==> src/rtl/nested_fsm_pkg.sv <==
// Shared types and output codes for the nested colour controller.
// Imported by nested_color_fsm and hsv_child_fsm.
package nested_fsm_pkg;

  typedef enum logic [1:0] {
    P_BLUE = 2'd0,
    P_RED  = 2'd1,
    P_HSV  = 2'd2
  } parent_state_t;

  typedef enum logic [1:0] {
    C_H = 2'd0,
    C_S = 2'd1,
    C_V = 2'd2
  } child_state_t;

  typedef enum logic [1:0] {
    CMD_NONE      = 2'd0,
    CMD_TOGGLE    = 2'd1,
    CMD_ENTER_HSV = 2'd2,
    CMD_ABORT     = 2'd3
  } cmd_t;

  localparam logic [2:0] OUT_BLUE = 3'd1;
  localparam logic [2:0] OUT_RED  = 3'd2;
  localparam logic [2:0] OUT_H    = 3'd4;
  localparam logic [2:0] OUT_S    = 3'd5;
  localparam logic [2:0] OUT_V    = 3'd6;

endpackage

==> src/rtl/hsv_child_fsm.sv <==
// Child sequencer for the HSV parent state: steps H -> S -> V, dwelling
// DWELL_CYCLES cycles in each; finish is high during the last V cycle.
module hsv_child_fsm
  import nested_fsm_pkg::*;
#(
  parameter int DWELL_CYCLES = 4
) (
  input  logic         clk,
  input  logic         rst_n,
  input  logic         start,
  input  logic         abort,
  output child_state_t sub_state,
  output logic         finish
);

  localparam int CW = (DWELL_CYCLES > 1) ? $clog2(DWELL_CYCLES) : 1;

  child_state_t   sub_next;
  logic [CW-1:0]  cnt;
  logic [CW-1:0]  cnt_next;
  logic           running;
  logic           running_next;
  logic           last;

  assign last   = (cnt == CW'(DWELL_CYCLES - 1));
  assign finish = running && (sub_state == C_V) && last;

  always_ff @(posedge clk or negedge rst_n) begin
    if (!rst_n) begin
      sub_state <= C_H;
      cnt       <= '0;
      running   <= 1'b0;
    end else begin
      sub_state <= sub_next;
      cnt       <= cnt_next;
      running   <= running_next;
    end
  end

  // Idle (not running) parks the child at H with a cleared counter.
  always_comb begin
    sub_next     = sub_state;
    cnt_next     = cnt;
    running_next = running;
    if (abort) begin
      sub_next     = C_H;
      cnt_next     = '0;
      running_next = 1'b0;
    end else if (start) begin
      sub_next     = C_H;
      cnt_next     = '0;
      running_next = 1'b1;
    end else if (running) begin
      if (last) begin
        cnt_next = '0;
        case (sub_state)
          C_H: sub_next = C_S;
          C_S: sub_next = C_V;
          default: begin
            sub_next     = C_H;
            running_next = 1'b0;
          end
        endcase
      end else begin
        cnt_next = cnt + CW'(1);
      end
    end
  end

endmodule

==> src/rtl/nested_color_fsm.sv <==
// Two-level colour controller: parent BLUE/RED/HSV with a timed H/S/V child.
// Define NESTED_FSM_ABORT_EN to let ABORT cut an HSV sequence short.
module nested_color_fsm
  import nested_fsm_pkg::*;
#(
  parameter int IN_WIDTH     = 2,
  parameter int OUT_WIDTH    = 4,
  parameter int DWELL_CYCLES = 4
) (
  input  logic                 clk,
  input  logic                 rst_n,
  input  logic                 in_valid,
  input  logic [IN_WIDTH-1:0]  in,
  output logic [OUT_WIDTH-1:0] out,
  output logic                 busy,
  output logic                 done
);

  parent_state_t parent;
  parent_state_t parent_next;
  child_state_t  sub_state;
  cmd_t          cmd;
  logic          start;
  logic          abort_req;
  logic          child_finish;

  // Invalid or out-of-range commands collapse to NONE.
  always_comb begin
    cmd = CMD_NONE;
    if (in_valid && ((in >> 2) == '0))
      cmd = cmd_t'(in[1:0]);
  end

  assign start = (parent == P_RED) && (cmd == CMD_ENTER_HSV);

`ifdef NESTED_FSM_ABORT_EN
  assign abort_req = (parent == P_HSV) && (cmd == CMD_ABORT);
`else
  assign abort_req = 1'b0;
`endif

  hsv_child_fsm #(
    .DWELL_CYCLES(DWELL_CYCLES)
  ) u_child (
    .clk       (clk),
    .rst_n     (rst_n),
    .start     (start),
    .abort     (abort_req),
    .sub_state (sub_state),
    .finish    (child_finish)
  );

  always_ff @(posedge clk or negedge rst_n) begin
    if (!rst_n) begin
      parent <= P_RED;
      done   <= 1'b0;
    end else begin
      parent <= parent_next;
      done   <= child_finish && !abort_req;
    end
  end

  always_comb begin
    parent_next = parent;
    case (parent)
      P_BLUE: if (cmd == CMD_TOGGLE) parent_next = P_RED;
      P_RED: begin
        if (cmd == CMD_TOGGLE)         parent_next = P_BLUE;
        else if (cmd == CMD_ENTER_HSV) parent_next = P_HSV;
      end
      P_HSV: if (abort_req || child_finish) parent_next = P_RED;
      default: parent_next = P_RED;
    endcase
  end

  always_comb begin
    out = '0;
    case (parent)
      P_BLUE: out[2:0] = OUT_BLUE;
      P_RED:  out[2:0] = OUT_RED;
      P_HSV: begin
        case (sub_state)
          C_H:     out[2:0] = OUT_H;
          C_S:     out[2:0] = OUT_S;
          C_V:     out[2:0] = OUT_V;
          default: out[2:0] = OUT_RED;
        endcase
      end
      default: out[2:0] = OUT_RED;
    endcase
  end

  assign busy = (parent == P_HSV);

endmodule

==> config.mk <==
export PLATFORM = asap7
export DESIGN_NAME = nested_color_fsm
export DESIGN_NICKNAME = d
export VERILOG_FILES = /design/src/rtl/nested_fsm_pkg.sv /design/src/rtl/hsv_child_fsm.sv /design/src/rtl/nested_color_fsm.sv
export SDC_FILE = /design/constraint.sdc
export NUM_CORES = 1
export LEC_CHECK = 0
export BUFFER_PORTS_ARGS = -buffer_cell BUFx2_ASAP7_75t_R
export CORE_MARGIN = 1.5
export CORE_UTILIZATION = 35
export CORNER = TC
export CTS_BUF_LIST = BUFx4_ASAP7_75t_R BUFx8_ASAP7_75t_R
export DETAILED_ROUTE_END_ITERATION = 7
export SYNTH_ARGS = -nofsm -noshare
export SYNTH_HDL_FRONTEND = slang
export SYNTH_SLANG_ARGS = --single-unit
==> constraint.sdc <==
# times in ps, capacitances in fF
create_clock -name clk -period 250 [get_ports clk]
set_clock_uncertainty 10 [all_clocks]
set_input_delay 37.5 -clock clk [delete_from_list [all_inputs] [get_ports clk]]
set_output_delay 37.5 -clock clk [all_outputs]
set_load 2 [all_outputs]
==> asap7_excerpts/config.mk <==
# From asap7/config.mk (excerpt)
# The design's config.mk overrides what is set with ?=.
export DONT_USE_CELLS          = *x1p*_ASAP7* *xp*_ASAP7*
export DONT_USE_CELLS          += SDF* ICG*
export MIN_ROUTING_LAYER       ?= M2
export MIN_CLK_ROUTING_LAYER   ?= M4
export MAX_ROUTING_LAYER       ?= M7
==> asap7_excerpts/tech.lef <==
# From asap7/lef/asap7_tech_1x_201209.lef (excerpt)
LAYER M1
  TYPE ROUTING ;
  DIRECTION VERTICAL ;
  PITCH 0.036 ;
  WIDTH 0.018 ;
END M1
LAYER M2
  TYPE ROUTING ;
  DIRECTION HORIZONTAL ;
  WIDTH 0.018 ;
  PITCH 0.045 0.036 ;
END M2
LAYER M3
  TYPE ROUTING ;
  DIRECTION VERTICAL ;
  PITCH 0.036 ;
  WIDTH 0.018 ;
END M3
LAYER M4
  TYPE ROUTING ;
  DIRECTION HORIZONTAL ;
  PITCH 0.048 ;
  WIDTH 0.024 ;
END M4
LAYER M5
  TYPE ROUTING ;
  DIRECTION VERTICAL ;
  PITCH 0.048 ;
  WIDTH 0.024 ;
END M5
LAYER M6
  TYPE ROUTING ;
  DIRECTION HORIZONTAL ;
  PITCH 0.064 ;
  WIDTH 0.032 ;
END M6
LAYER M7
  TYPE ROUTING ;
  DIRECTION VERTICAL ;
  PITCH 0.064 ;
  WIDTH 0.032 ;
  TYPE ROUTING ;
  DIRECTION VERTICAL ;
END M7
# From asap7/lef/asap7sc7p5t_28_R_1x_220121a.lef (excerpt)
SITE asap7sc7p5t
  CLASS CORE ;
  SIZE 0.054 BY 0.270 ;
END asap7sc7p5t
==> asap7_excerpts/setRC.tcl <==
# From asap7/setRC.tcl (excerpt)
# Resistance in kohm and capacitance in fF, per um of wire. Final timing uses extracted values instead.
set_layer_rc -layer M2 -resistance 4.62311E-02 -capacitance 1.84542E-01
set_layer_rc -layer M3 -resistance 3.63251E-02 -capacitance 1.53955E-01
set_layer_rc -layer M4 -resistance 2.03083E-02 -capacitance 1.89434E-01
set_layer_rc -layer M5 -resistance 1.93005E-02 -capacitance 1.71593E-01
set_layer_rc -layer M6 -resistance 1.18619E-02 -capacitance 1.76146E-01
set_layer_rc -layer M7 -resistance 1.25311E-02 -capacitance 1.47030E-01
set_wire_rc -signal -resistance 3.23151E-02 -capacitance 1.73323E-01
set_wire_rc -clock -resistance 5.13971E-02 -capacitance 1.44549E-01
==> asap7_excerpts/cells.lib <==
/* Parts of the Liberty data used for synthesis and timing (excerpt, values as in the source). It
   holds, for a selection of cell families, the type with the most total area after synthesis of run
   1. It also covers part of the worst setup path after layout of run 1. Delay tables are given for
   some arcs of that path, cut to the rows and columns near its slews and loads. Of an arc's
   conditions, only those that set its delay on the path are kept. The other tables are samples, cut
   to their first index points. Units and nominal conditions, the same in each file, are given once.
   Other cells, attributes and tables are omitted. */
/* asap7/lib/NLDM/asap7sc7p5t_AO_RVT_TT_nldm_211120.lib.gz */
library (asap7sc7p5t_AO_RVT_TT_nldm_211120) {
  delay_model : table_lookup;
  capacitive_load_unit (1,ff);
  leakage_power_unit : "1pW";
  time_unit : "1ps";
  voltage_unit : "1V";
  nom_temperature : 25;
  nom_voltage : 0.7;
  operating_conditions (PVT_0P7V_25C) {
    process : 1;
    temperature : 25;
    voltage : 0.7;
  }
  cell (AO21x1_ASAP7_75t_R) {
    area : 0.08748;
    leakage_power () {
      value : 121.333;
    }
    pin (Y) {
      direction : output;
      function : "(A1 * A2) + (B)";
    }
    pin (A1) {
      direction : input;
      capacitance : 0.556025;
    }
    pin (A2) {
      direction : input;
      capacitance : 0.57002;
    }
    pin (B) {
      direction : input;
      capacitance : 0.570737;
    }
  }
}
/* asap7/lib/NLDM/asap7sc7p5t_INVBUF_RVT_TT_nldm_220122.lib.gz */
library (asap7sc7p5t_INVBUF_RVT_TT_nldm_211120) {
  lu_table_template (delay_template_7x7_x1) {
    variable_1 : input_net_transition;
    variable_2 : total_output_net_capacitance;
  }
  cell (INVx1_ASAP7_75t_R) {
    area : 0.04374;
    leakage_power () {
      value : 51.1588;
    }
    pin (Y) {
      direction : output;
      function : "!A";
      timing () {
        related_pin : "A";
        timing_sense : negative_unate;
        timing_type : combinational;
        cell_rise (delay_template_7x7_x1) {
          index_1 ("20, 40");
          index_2 ("0.72, 1.44, 2.88");
          values ( \
            "11.5932, 15.2686, 21.1646", \
            "15.6899, 20.6986, 28.2361" \
          );
        }
      }
    }
    pin (A) {
      direction : input;
      capacitance : 0.619928;
    }
  }
}
/* asap7/lib/NLDM/asap7sc7p5t_OA_RVT_TT_nldm_211120.lib.gz */
library (asap7sc7p5t_OA_RVT_TT_nldm_211120) {
  lu_table_template (delay_template_7x7_x1) {
    variable_1 : input_net_transition;
    variable_2 : total_output_net_capacitance;
  }
  cell (OA21x2_ASAP7_75t_R) {
    area : 0.10206;
    leakage_power () {
      value : 177.822;
    }
    pin (Y) {
      direction : output;
      function : "(A1 * B) + (A2 * B)";
      timing () {
        related_pin : "B";
        timing_sense : positive_unate;
        timing_type : combinational;
        when : "(A1 * !A2)";
        cell_rise (delay_template_7x7_x1) {
          index_1 ("10, 20");
          index_2 ("1.44, 2.88, 5.76");
          values ( \
            "22.9436, 26.6196, 33.0126", \
            "25.2324, 28.9025, 35.2839" \
          );
        }
      }
    }
    pin (A1) {
      direction : input;
      capacitance : 0.554684;
    }
    pin (A2) {
      direction : input;
      capacitance : 0.584891;
    }
    pin (B) {
      direction : input;
      capacitance : 0.572654;
    }
  }
}
/* asap7/lib/NLDM/asap7sc7p5t_SEQ_RVT_TT_nldm_220123.lib */
library (asap7sc7p5t_SEQ_RVT_TT_nldm_220123) {
  lu_table_template (delay_template_7x7) {
    variable_1 : input_net_transition;
    variable_2 : total_output_net_capacitance;
  }
  power_lut_template (passive_power_template_7x1) {
    variable_1 : input_transition_time;
  }
  cell (DFFASRHQNx1_ASAP7_75t_R) {
    area : 0.37908;
    leakage_power () {
      value : 288.555;
    }
    pin (QN) {
      direction : output;
      function : "IQN";
      timing () {
        related_pin : "CLK";
        timing_sense : non_unate;
        timing_type : rising_edge;
        cell_fall (delay_template_7x7) {
          index_1 ("10, 20");
          index_2 ("1.44, 2.88");
          values ( \
            "59.8579, 68.9454", \
            "63.2169, 72.3062" \
          );
        }
      }
    }
    pin (CLK) {
      direction : input;
      capacitance : 0.462899;
      internal_power () {
        when : "(!D * !RESETN * !SETN * !QN)";
        rise_power (passive_power_template_7x1) {
          index_1 ("5, 10");
          values ( \
            "0.267014, 0.264108" \
          );
        }
      }
    }
    pin (D) {
      direction : input;
      capacitance : 0.561679;
    }
    pin (RESETN) {
      direction : input;
      capacitance : 0.73979;
    }
    pin (SETN) {
      direction : input;
      capacitance : 1.07945;
    }
    ff (IQN,IQNN) {
      clear : "!SETN";
      clocked_on : "CLK";
      next_state : "!D";
      preset : "!RESETN";
    }
  }
}
/* asap7/lib/NLDM/asap7sc7p5t_SIMPLE_RVT_TT_nldm_211120.lib.gz */
library (asap7sc7p5t_SIMPLE_RVT_TT_nldm_211120) {
  lu_table_template (delay_template_7x7_x1) {
    variable_1 : input_net_transition;
    variable_2 : total_output_net_capacitance;
  }
  cell (AND2x2_ASAP7_75t_R) {
    area : 0.08748;
    leakage_power () {
      value : 149.786;
    }
    pin (Y) {
      direction : output;
      function : "(A * B)";
      timing () {
        related_pin : "A";
        timing_sense : positive_unate;
        timing_type : combinational;
        cell_rise (delay_template_7x7_x1) {
          index_1 ("20, 40, 80");
          index_2 ("1.44, 2.88, 5.76");
          values ( \
            "23.1758, 26.7769, 33.0713", \
            "27.0086, 30.6699, 37.0588", \
            "32.5151, 36.3332, 42.7729" \
          );
        }
      }
    }
    pin (A) {
      direction : input;
      capacitance : 0.483326;
    }
    pin (B) {
      direction : input;
      capacitance : 0.526322;
    }
  }
}
# --- Use of the excerpt's cells after synthesis of run 1 ---
synth_cells_by_type:
  columns: ["cell_type", "count", "area_um2"]
  rows:
  - ["DFFASRHQNx1", 8, 3.033]
  - ["INVx1", 9, 0.394]
  - ["AND2x2", 4, 0.350]
  - ["OA21x2", 3, 0.306]
  - ["AO21x1", 3, 0.262]
  - ["types not in the excerpt (17)", 21, 2.274]
  - ["all cells", 48, 6.619]

# --- Worst setup path after layout of run 1, arc by arc ---
# Extracted parasitics: loads include the wires, and delays are computed at the effective capacitance, not at the whole load.
layout_path_start:
  kind: "reg-to-output"
  launch_clock_arrival_ps: 45.6
layout_path_arcs:
  columns: ["cell_type", "arc", "edges", "wire_delay_in_ps", "input_slew_ps", "fanout", "load_fF", "arc_delay_ps", "out_arrival_ps"]
  rows:
  - ["DFFASRHQNx1", "CLK -> QN", "rise -> fall", 0.0, 12.4, 2, 1.47, 60.8, 106.5]
  - ["INVx1", "A -> Y", "fall -> rise", 0.1, 27.8, 3, 1.79, 18.9, 125.5]
  - ["AND2x2", "A -> Y", "rise -> rise", 0.1, 22.8, 3, 1.91, 24.8, 150.4]
  - ["OA21x2", "B -> Y", "rise -> rise", 0.1, 14.8, 1, 0.55, 21.8, 172.2]
  - ["BUFx2", "A -> Y", "rise -> rise", 0.0, 9.1, 1, 2.21, 20.2, 192.5]
layout_capture:
  t_arrival_ps: 192.8
  t_required_ps: 202.5
  slack_ps: 9.7

==> summary.txt, run 1 <==
STA
  – Final setup violation count: 0
  – Number of slew-limit violations in the final report: 0
  – Worst-case headroom to the max-slew limit: 0.843
  – Final Cycle Share: 0.961
  – Total Neg Setup Slack: 0 ps
  – Peak Freq: 4160 MHz
  – Final period demand of the worst path: 240 ps
  – Smallest setup slack after layout: roughly 9.7 ps
  – Unrepaired setup endpoints after global routing: false
  – Pin slew with the least headroom to its limit: 50.3 ps
  – Hold violation total from the final report: 0

Yosys
  – Cell type with the highest aggregate area in the netlist: DFFASRHQNx1
  – Share of flip-flops with an asynchronous set or reset after synthesis: 1.00
  – Post-Syn Area: roughly 6.6 µm²
  – Most frequent cells after synthesis: INVx1, DFFASRHQNx1, AND2x2
  – Per-instance average area after synthesis: 0.138 µm²
  – Number of cells produced by synthesis: between 40 and 50
  – Top area cells in the synthesized netlist: DFFASRHQNx1, INVx1, AND2x2
  – Count of state elements after synthesis: 8
  – Count leader, synth: INVx1
  – Number of distinct library cells after synthesis: 22
  – Area share of the leading cell type in the synthesized netlist: 0.458
  – Warnings, synthesis: 1
  – Sequential-to-total area share from yosys stat: 0.458
  – Most used DFF post-synth: DFFASRHQNx1

Clock network
  – CTS H-tree lvls: 1
  – CTS root buffer: BUFx4
  – Clock latency on the worst-skew pair: ~46 ps
  – Clock-pin slew on the worst setup and hold paths: 13 ps
  – Clock sink total: 8
  – Clock buffer depth: 2
  – Number of buffers created by CTS: 3
  – TritonCTS clock tree: built

Route
  – Routed wirelength normalized by instance count: 1.21 µm
  – First-pass iteration count of the detailed router: 2
  – Via Count: ~510
  – Routed via count divided by cell count: approximately 5
  – Count of routing violations after the opening detailed-route iteration: 5
  – WL final: roughly 130 µm
  – DRT antenna net count: 0
  – # DRC: 0

Floorplan
  – Top-level port count: 11
  – Starting utilization of the core area: 0.378
  – Die outline area: between 50 and 60 µm²
  – Site Rows: 15
  – Horizontal extent of the die: 7.35 µm
  – Die height: around 7.3 µm
  – Core Area: about 17 µm²

Global routing
  – Maximum number of pins on one net before global-route repair: 9
  – Wire length of the first global-routing pass: around 200 µm
  – Overall routing resource usage: 0.0324
  – Via count of the first global-routing pass: 483
  – Total grt overflow: 0

Finish
  – Proportion of layout cells with a drive suffix above 1: 0.438
  – Diode count: 0
  – Utilization after layout: 0.531
  – Post-route non-filler standard cell count: around 100
  – Total Nets Final: 80
  – Area added between synthesis and finish: 40.3%
  – Summed area of non-filler cells in the final layout: slightly above 9 µm²

Placed design
  – Number of placed instances, taps included: 95
  – GP Congestion: 0.482
  – Pre-CTS WS: 43.4 ps
  – Cell area after placement: 8.56 µm²
  – HPWL Detailed: about 100 µm
  – Number of buffers inserted by port buffering: 9

Worst setup path
  – Kind of end point of the critical path: output pin
  – Startpoint Class: flip-flop
  – Worst path arrival time: between 150 and 200 ps
  – Required arrival time at the worst endpoint: between 200 and 250 ps
  – Category of the most critical setup path: reg2out
  – Largest driver fanout on the critical path: 3

Pwr
  – Worst ir drop on vdd: 0.00562 V
  – Power per Cell Area: around 24,000 mW/mm²
  – Static power due to leakage: ~0.0061 µW

Outcome
  – Status: completed

Run
  – Max Cap Viol: 0

Hold path
  – Worst hold path type: in2async
[state kept, by name, summed over array words and instances, names as in the netlist]
| name | flops |
|---|---|
| u_child.running | 1 |
| u_child.cnt | 2 |
| parent | 2 |
| done | 1 |
| u_child.sub_state | 2 |
[layer usage]
metal  wire length, µm  GRT usage
M2                  53     0.0629
M3                  54     0.0579
M4                   9     0.0169
M5                   8     0.0229
M6                   0          0
M7                   0          0
[what timing repair did]
item                                    4_1_cts  5_1_grt
gates resized for setup                       1        0
endpoints found under the hold margin         8        0
setup buffers                                 3        0
hold buffers                                  2        0
endpoints found under the setup margin        2        0
[kinds of logic (layout without fill, tap and decap cells)]
family,count (synthesis),after routing,share of synthesized area
xor gates and xnor gates,1,1,0.0242
and+or+nand+nor,15,15,0.220
DFF,8,8,0.458
buffers and inverters,10,28,0.0705
other,2,9,0.0132
AOI/OAI and AO/OA,12,12,0.214
[path summary, 6_finish.rpt]
| check | start | cells after the start | end | slack (ps) |
|---|---|---|---|---|
| min reg2reg | u_child.running | 2 | u_child.running | 68 |
| min | rst_n | 3 | done | 10 |
| max | parent[1] | 4 | out[2] | 10 |
| min in group clk | in[1] | 4 | parent[0] | 27 |
| max reg2reg | u_child.cnt[1] | 3 | u_child.sub_state[0] | 47 |
| max in group asynchronous | rst_n | 3 | parent[0] | 191 |
[power breakdown]
| group | switching (µW) | internal (µW) |
|---|---|---|
| clock | 12.5 | 21.4 |
| combinational | 53.1 | 62.6 |
| sequential | 15.6 | 58.6 |
| total | 81.3 | 143 |
[final cells by class]
type / instances / area [µm²]
fill: 93 / 8.21
tap: 30 / 0.875
multi-input combinational: 28 / 3.03
sequential: 8 / 3.03
clock buffer: 3 / 0.306
inverter: 9 / 0.408
tie: 9 / 0.394
timing repair buffer: 16 / 1.24
[cells in the final DEF (no fill, tap or decap), types with 2 or more instances in the layout]
| cell type | n |
|---|---|
| AND3x1 | 2 |
| NAND2x1 | 3 |
| OA21x2 | 3 |
| BUFx2 | 11 |
| BUFx4 | 3 |
| TIEHIx1 | 8 |
| INVx1 | 8 |
| AO21x1 | 3 |
| DFFASRHQNx1 | 8 |
| AND2x2 | 4 |
| BUFx3 | 5 |
| OAI21x1 | 2 |
[metrics by stage]
step,hold WS (ps),power [µW]
final,10.5,224
after global routing,10.2,232
after CTS,10.3,225
after detailed placement,28.6,182
after global placement,28.7,181
after floorplan,0.832,154
[critical path, cell delays in order (launching register included)]
cell and delay [ps]:
DFFASRHQNx1 61, INVx1 19, AND2x2 25, OA21x2 22, BUFx2 20
No activity file was read; power rests on OpenSTA's default activity.
==> run 2, diff against run 1 <==
==> constraint.sdc (replaced) <==
# times in ps, capacitances in fF
create_clock -name clk -period 210 [get_ports clk]
set_clock_uncertainty 10 [all_clocks]
set_input_delay 31.5 -clock clk [delete_from_list [all_inputs] [get_ports clk]]
set_output_delay 31.5 -clock clk [all_outputs]
set_load 1 [all_outputs]
==> run 2 against run 1 <==
  * The run now ends with negative setup slack unresolved
  * Via count up 6.6%
  * Clock-buffer cell count is the same
  * Total power up 31%
  * Core utilization rose by 3.7 points
  * Hold slack worse by 5.9 ps
  * Clock power is 20% higher
  * Combinational power increased by 45%
  * Sequential cell count unchanged
==> summary.txt, run 2 (same netlist as run 1, synthesis figures left out) <==
STA
  – Smallest setup slack after layout: -27.6 ps
  – Unrepaired setup endpoints after global routing: true
  – Number of slew-limit violations in the final report: 0
  – Pin slew with the least headroom to its limit: just over 40 ps
  – Worst-case headroom to the max-slew limit: 0.873
  – Hold violation total from the final report: 0
  – Peak Freq: approximately 4200 MHz
  – Final setup violation count: 4
  – Final period demand of the worst path: ~240 ps
  – Total Neg Setup Slack: -84.9 ps
  – Final Cycle Share: 1.13

Route
  – WL final: 134 µm
  – WL M2: 56 µm
  – Sum of M3 wire segment lengths after detailed routing: roughly 64 µm
  – First-pass iteration count of the detailed router: 2
  – Via Count: between 500 and 600
  – M4 WL: ~6 µm
  – Routed via count divided by cell count: roughly 5.0
  – Count of routing violations after the opening detailed-route iteration: 9
  – DRT antenna net count: 0
  – # DRC: 0
  – Routed wirelength normalized by instance count: between 1 and 1.5 µm

Pwr
  – Power per Cell Area: 29,400 mW/mm²
  – Total Power: ~300 µW
  – Static power due to leakage: 0.00720 µW
  – Worst ir drop on vdd: 0.00661 V

Run
  – Max Cap Viol: 0

Global routing
  – Wire length of the first global-routing pass: around 220 µm
  – Overall routing resource usage: 0.0338
  – Via count of the first global-routing pass: 500
  – Total grt overflow: 0
  – Maximum number of pins on one net before global-route repair: 9

Finish
  – Total Nets Final: between 80 and 90
  – Utilization after layout: 0.568
  – Diode count: 0
  – Area added between synthesis and finish: 50.2%
  – Most frequent standard cell in the layout excluding fill and tap cells: BUFx3
  – Top flop regs: parent (2), u_child.cnt (2), u_child.sub_state (2)
  – Count of filler cells inserted in the layout: about 100
  – Most frequent cells in the layout: BUFx3, DFFASRHQNx1, TIEHIx1, INVx1, BUFx2
  – Proportion of layout cells with a drive suffix above 1: 0.494

Floorplan
  – Die outline area: between 50 and 60 µm²
  – Die height: 7.35 µm
  – Site Rows: 15
  – Starting utilization of the core area: 0.378
  – Top-level port count: 11
  – Core Area: about 17 µm²
  – Horizontal extent of the die: approximately 7.3 µm

Clock network
  – Clock-pin slew on the worst setup and hold paths: about 13 ps
  – Clock sink total: 8
  – CTS root buffer: BUFx4
  – Clock buffer depth: 2
  – CTS H-tree lvls: 1
  – Clock latency on the worst-skew pair: roughly 46 ps
  – TritonCTS clock tree: built
  – Number of buffers created by CTS: 3

Worst setup path
  – Required arrival time at the worst endpoint: roughly 170 ps
  – Largest delay contributor family on the critical path: flip-flops
  – Category of the most critical setup path: reg2out
  – Worst path arrival time: around 200 ps
  – Destination of the critical timing path: out[2]
  – Largest driver fanout on the critical path: 4
  – Register-to-register path setup slack: 7 ps
  – Buffers and inverters on the worst path: 2
  – Chain of cells forming the critical path: INVx1 -> AND2x2 -> OA21x2 -> BUFx3
  – Kind of end point of the critical path: output pin
  – CP max-delay cell: DFFASRHQNx1
  – Critical path origin: parent[1]
  – R2R Path End: parent[1]
  – Stage delay of the slowest cell on the critical path: 68 ps
  – Startpoint Class: flip-flop
  – Length in cells of the worst reg-to-reg path: 5
  – Number of cells on the critical path: 4
  – Worst reg2reg startpoint: u_child.sub_state[0]

Hold path
  – Worst hold path type: in2async

Placed design
  – HPWL Detailed: roughly 100 µm
  – Number of buffers inserted by port buffering: 9
  – GP Congestion: 0.489

Outcome
  – Status: finished with violations
  – Violations in the final reports: negative setup slack
-- run 2: per-stage QoR --
stage	setup slack, ps	cells	instance area (µm²)	hold slack, ps
global route	-33.0	109	9.94	6.51
floorplan	7.83	55	6.93	-5.17
global placement	19.7	99	8.91	22.7
CTS	-27.7	107	9.77	4.94
finish	-27.6	109	9.94	4.64
detailed placement	18.9	99	8.91	22.8
-- run 2: worst min-delay path: stages --
cell	delay, ps
BUFx2	13
BUFx2	15
BUFx2	29
-- run 2: power by group --
group,switching (µW),internal (µW)
Clock,15.2,25.5
Sequential,13.5,69.7
Combinational,70.7,97.7
Total,99.5,193
-- run 2: layout make-up --
| type | count | area (µm²) | share of cell area |
|---|---|---|---|
| flip-flops and latches | 8 | 3.03 | 0.305 |
| multi-input cells | 28 | 3.03 | 0.305 |
| repair buffers | 22 | 1.88 | 0.189 |
| well taps | 30 | 0.875 | 0.0880 |
| inverters | 9 | 0.423 | 0.0425 |
| tie cells | 9 | 0.394 | 0.0396 |
| clock buffers | 3 | 0.306 | 0.0308 |
-- run 2: what timing repair did --
action                                 CTS  global route
gates resized for setup                  7             0
hold buffers                             2             0
setup endpoints to repair                4             4
setup buffers                            3             2
endpoints found under the hold margin    8             0
-- run 2: worst min-delay path by stage --
stage                     startpoint              endpoint  slack, ps  depth (start not counted)
after floorplan                rst_n             parent[0]         -5                          0
after global placement         rst_n  u_child.sub_state[0]         23                          1
after detailed placement       rst_n  u_child.sub_state[0]         23                          1
after CTS                      rst_n  u_child.sub_state[0]          5                          3
after global routing           rst_n  u_child.sub_state[0]          7                          3
final                          rst_n  u_child.sub_state[0]          5                          3
-- run 2: routing by layer --
layer | global-route usage | up-vias | part of all wire
M7 | 0 | - | 0
M6 | 0 | 0 | 0
M5 | 0.0180 | 0 | 0.052
M4 | 0.0153 | 9 | 0.045
M3 | 0.0652 | 22 | 0.48
M2 | 0.0671 | 306 | 0.42
M1 | - | 211 | -
==> run 3, diff against run 2 <==
--- a/config.mk
+++ b/config.mk
@@ -6,11 +6,15 @@
 export NUM_CORES = 1
 export LEC_CHECK = 0
 export BUFFER_PORTS_ARGS = -buffer_cell BUFx2_ASAP7_75t_R
+export CELL_PAD_IN_SITES_DETAIL_PLACEMENT = 1
+export CELL_PAD_IN_SITES_GLOBAL_PLACEMENT = 2
+export CORE_ASPECT_RATIO = 1.25
 export CORE_MARGIN = 1.5
-export CORE_UTILIZATION = 35
+export CORE_UTILIZATION = 32
 export CORNER = TC
 export CTS_BUF_LIST = BUFx4_ASAP7_75t_R BUFx8_ASAP7_75t_R
 export DETAILED_ROUTE_END_ITERATION = 7
+export PLACE_DENSITY_LB_ADDON = 0.1
 export SYNTH_ARGS = -nofsm -noshare
 export SYNTH_HDL_FRONTEND = slang
 export SYNTH_SLANG_ARGS = --single-unit
==> run 3 against run 2 <==
  * The run still ends with negative setup slack unresolved
  * Combinational power is essentially flat
  * Sequential power grew 0.7%
  * Routed wire length grew 13%
  * Sequential cell count is the same
  * Clock power shrank 1%
  * Setup slack gained 12 ps
  * Die area grew 5.8%
  * Critical path type unchanged
  * Largest cell class unchanged
==> summary.txt, run 3 (same netlist as run 1, synthesis figures left out) <==
Outcome
  – Status: finished with violations
  – Violations in the final reports: negative setup slack

Route
  – Routed via count divided by cell count: approximately 4.7
  – WL final: between 150 and 200 µm
  – DRT antenna net count: 0
  – Count of routing violations after the opening detailed-route iteration: 14
  – Routed wirelength normalized by instance count: between 1 and 1.5 µm
  – # DRC: 0
  – Via Count: 541
  – First-pass iteration count of the detailed router: 2

Clock network
  – Number of buffers created by CTS: 3
  – TritonCTS clock tree: built
  – Clock-pin slew on the worst setup and hold paths: around 13 ps
  – Clock sink total: 8
  – CTS root buffer: BUFx4
  – CTS H-tree lvls: 1
  – Clock latency on the worst-skew pair: ~46 ps
  – Clock buffer depth: 2

Global routing
  – Overall routing resource usage: 0.0352
  – Maximum number of pins on one net before global-route repair: 9
  – Wire length of the first global-routing pass: around 250 µm
  – Via count of the first global-routing pass: around 540
  – Total grt overflow: 0

STA
  – Final Cycle Share: 1.08
  – Peak Freq: 4420 MHz
  – Smallest setup slack after layout: -16.1 ps
  – Final setup violation count: 4
  – Final period demand of the worst path: ~230 ps
  – Number of slew-limit violations in the final report: 0
  – Pin slew with the least headroom to its limit: approximately 44 ps
  – Worst-case headroom to the max-slew limit: 0.864
  – Total Neg Setup Slack: -54.2 ps
  – Unrepaired setup endpoints after global routing: true
  – Hold violation total from the final report: 0

Pwr
  – Sequential cell fraction of total power: 0.287
  – Sw frac: 0.339
  – Proportion of power drawn by combinational gates: 0.575
  – Worst ir drop on vdd: about 0.0060 V
  – Total Power: around 290 µW
  – Psw: roughly 99 µW
  – Static power due to leakage: approximately 0.0074 µW
  – Power per Cell Area: about 29,000 mW/mm²
  – Internal power: between 150 and 200 µW
  – Clock network power share: 0.138

Placed design
  – HPWL Detailed: around 120 µm
  – Number of buffers inserted by port buffering: 9
  – Number of placed instances, taps included: ~100
  – GP Congestion: approximately 0.48
  – Pre-CTS WS: around 15 ps

Finish
  – Total Nets Final: slightly below 90
  – Diode count: 0
  – Count of filler cells inserted in the layout: 165
  – Top flop regs: parent (2), u_child.cnt (2), u_child.sub_state (2)
  – Proportion of layout cells with a drive suffix above 1: 0.488
  – Post-route non-filler standard cell count: 116
  – Most frequent standard cell in the layout excluding fill and tap cells: BUFx3
  – Area added between synthesis and finish: 54.0%
  – Most frequent cells in the layout: BUFx3, INVx1, DFFASRHQNx1, TIEHIx1, BUFx2

Worst setup path
  – Startpoint Class: flip-flop
  – Largest driver fanout on the critical path: 4
  – Kind of end point of the critical path: output pin
  – Category of the most critical setup path: reg2out
  – Worst path arrival time: approximately 180 ps
  – Required arrival time at the worst endpoint: between 150 and 200 ps

Floorplan
  – Top-level port count: 11
  – Die height: 8.08 µm
  – Site Rows: 18
  – Die outline area: 57.1 µm²
  – Core Area: roughly 20 µm²
  – Horizontal extent of the die: 7.07 µm
  – Starting utilization of the core area: 0.336

Hold path
  – Worst hold path type: in2async

Run
  – Max Cap Viol: 0
-- run 3: cell count changes in the layout (fill, tap and decap cells not counted), sizes merged --
cell  change
BUF       +1
-- run 3: worst max-delay path, stage by stage (launching register included) --
cell and delay, ps:
DFFASRHQNx1 68, AND2x2 30, OA21x2 23, BUFx3 17
-- run 3: worst paths after layout --
path                                            from                    to  slack (ps)  cells past startpoint
worst max-delay path            u_child.sub_state[1]                out[0]         -16                      3
worst min-delay path                           rst_n                  done           4                      3
worst max register to register             parent[0]  u_child.sub_state[1]          15                      4
worst min register to register       u_child.running       u_child.running          67                      2
max in group asynchronous                      rst_n             parent[0]         158                      3
min in group clk                               in[1]             parent[0]          23                      4
-- run 3: power by group through the flow --
stage          combinational (µW)  sequential (µW)  clock, µW
2_1_floorplan                82.2             97.2          0
3_3_place_gp                  136             88.3          0
3_5_place_dp                  136             88.6          0
4_1_cts                       165             83.9       40.9
5_1_grt                       174             85.2       43.0
6_report                      168             83.8       40.3
-- run 3: area by class of cell --
type                       instances  area (µm²)  share of cell area
inverter                           9       0.408              0.0401
multi-input combinational         28        3.03               0.298
tie                                9       0.394              0.0386
sequential                         8        3.03               0.298
tap                               36        1.05               0.103
clock buffer                       3       0.306              0.0300
timing repair buffer              23        1.97               0.193
-- run 3: per-layer routing --
layer | wire, µm | global-route usage | up-vias
M3 | 80 | 0.0796 | 24
M7 | 0 | 0 | -
M1 | - | - | 213
M2 | 55 | 0.0607 | 298
M4 | 11 | 0.0183 | 6
M6 | 0 | 0 | 0
M5 | 3 | 0.0115 | 0
-- run 3: per-stage QoR --
stage	util	cell area [µm²]	hold slack, ps
finish	0.518	10.2	3.68
global route	0.518	10.2	4.63
CTS	0.513	10.1	4.10
detailed placement	0.457	9.00	22.2
global placement	0.457	9.00	22.2
floorplan	-	6.93	-5.17
-- run 3: what timing repair did --
action,in CTS,in global routing
hold endpoints to repair,8,0
hold buffers,2,0
gates resized for setup,6,0
pin swaps,2,1
endpoints found under the setup margin,4,4
setup buffers,6,1
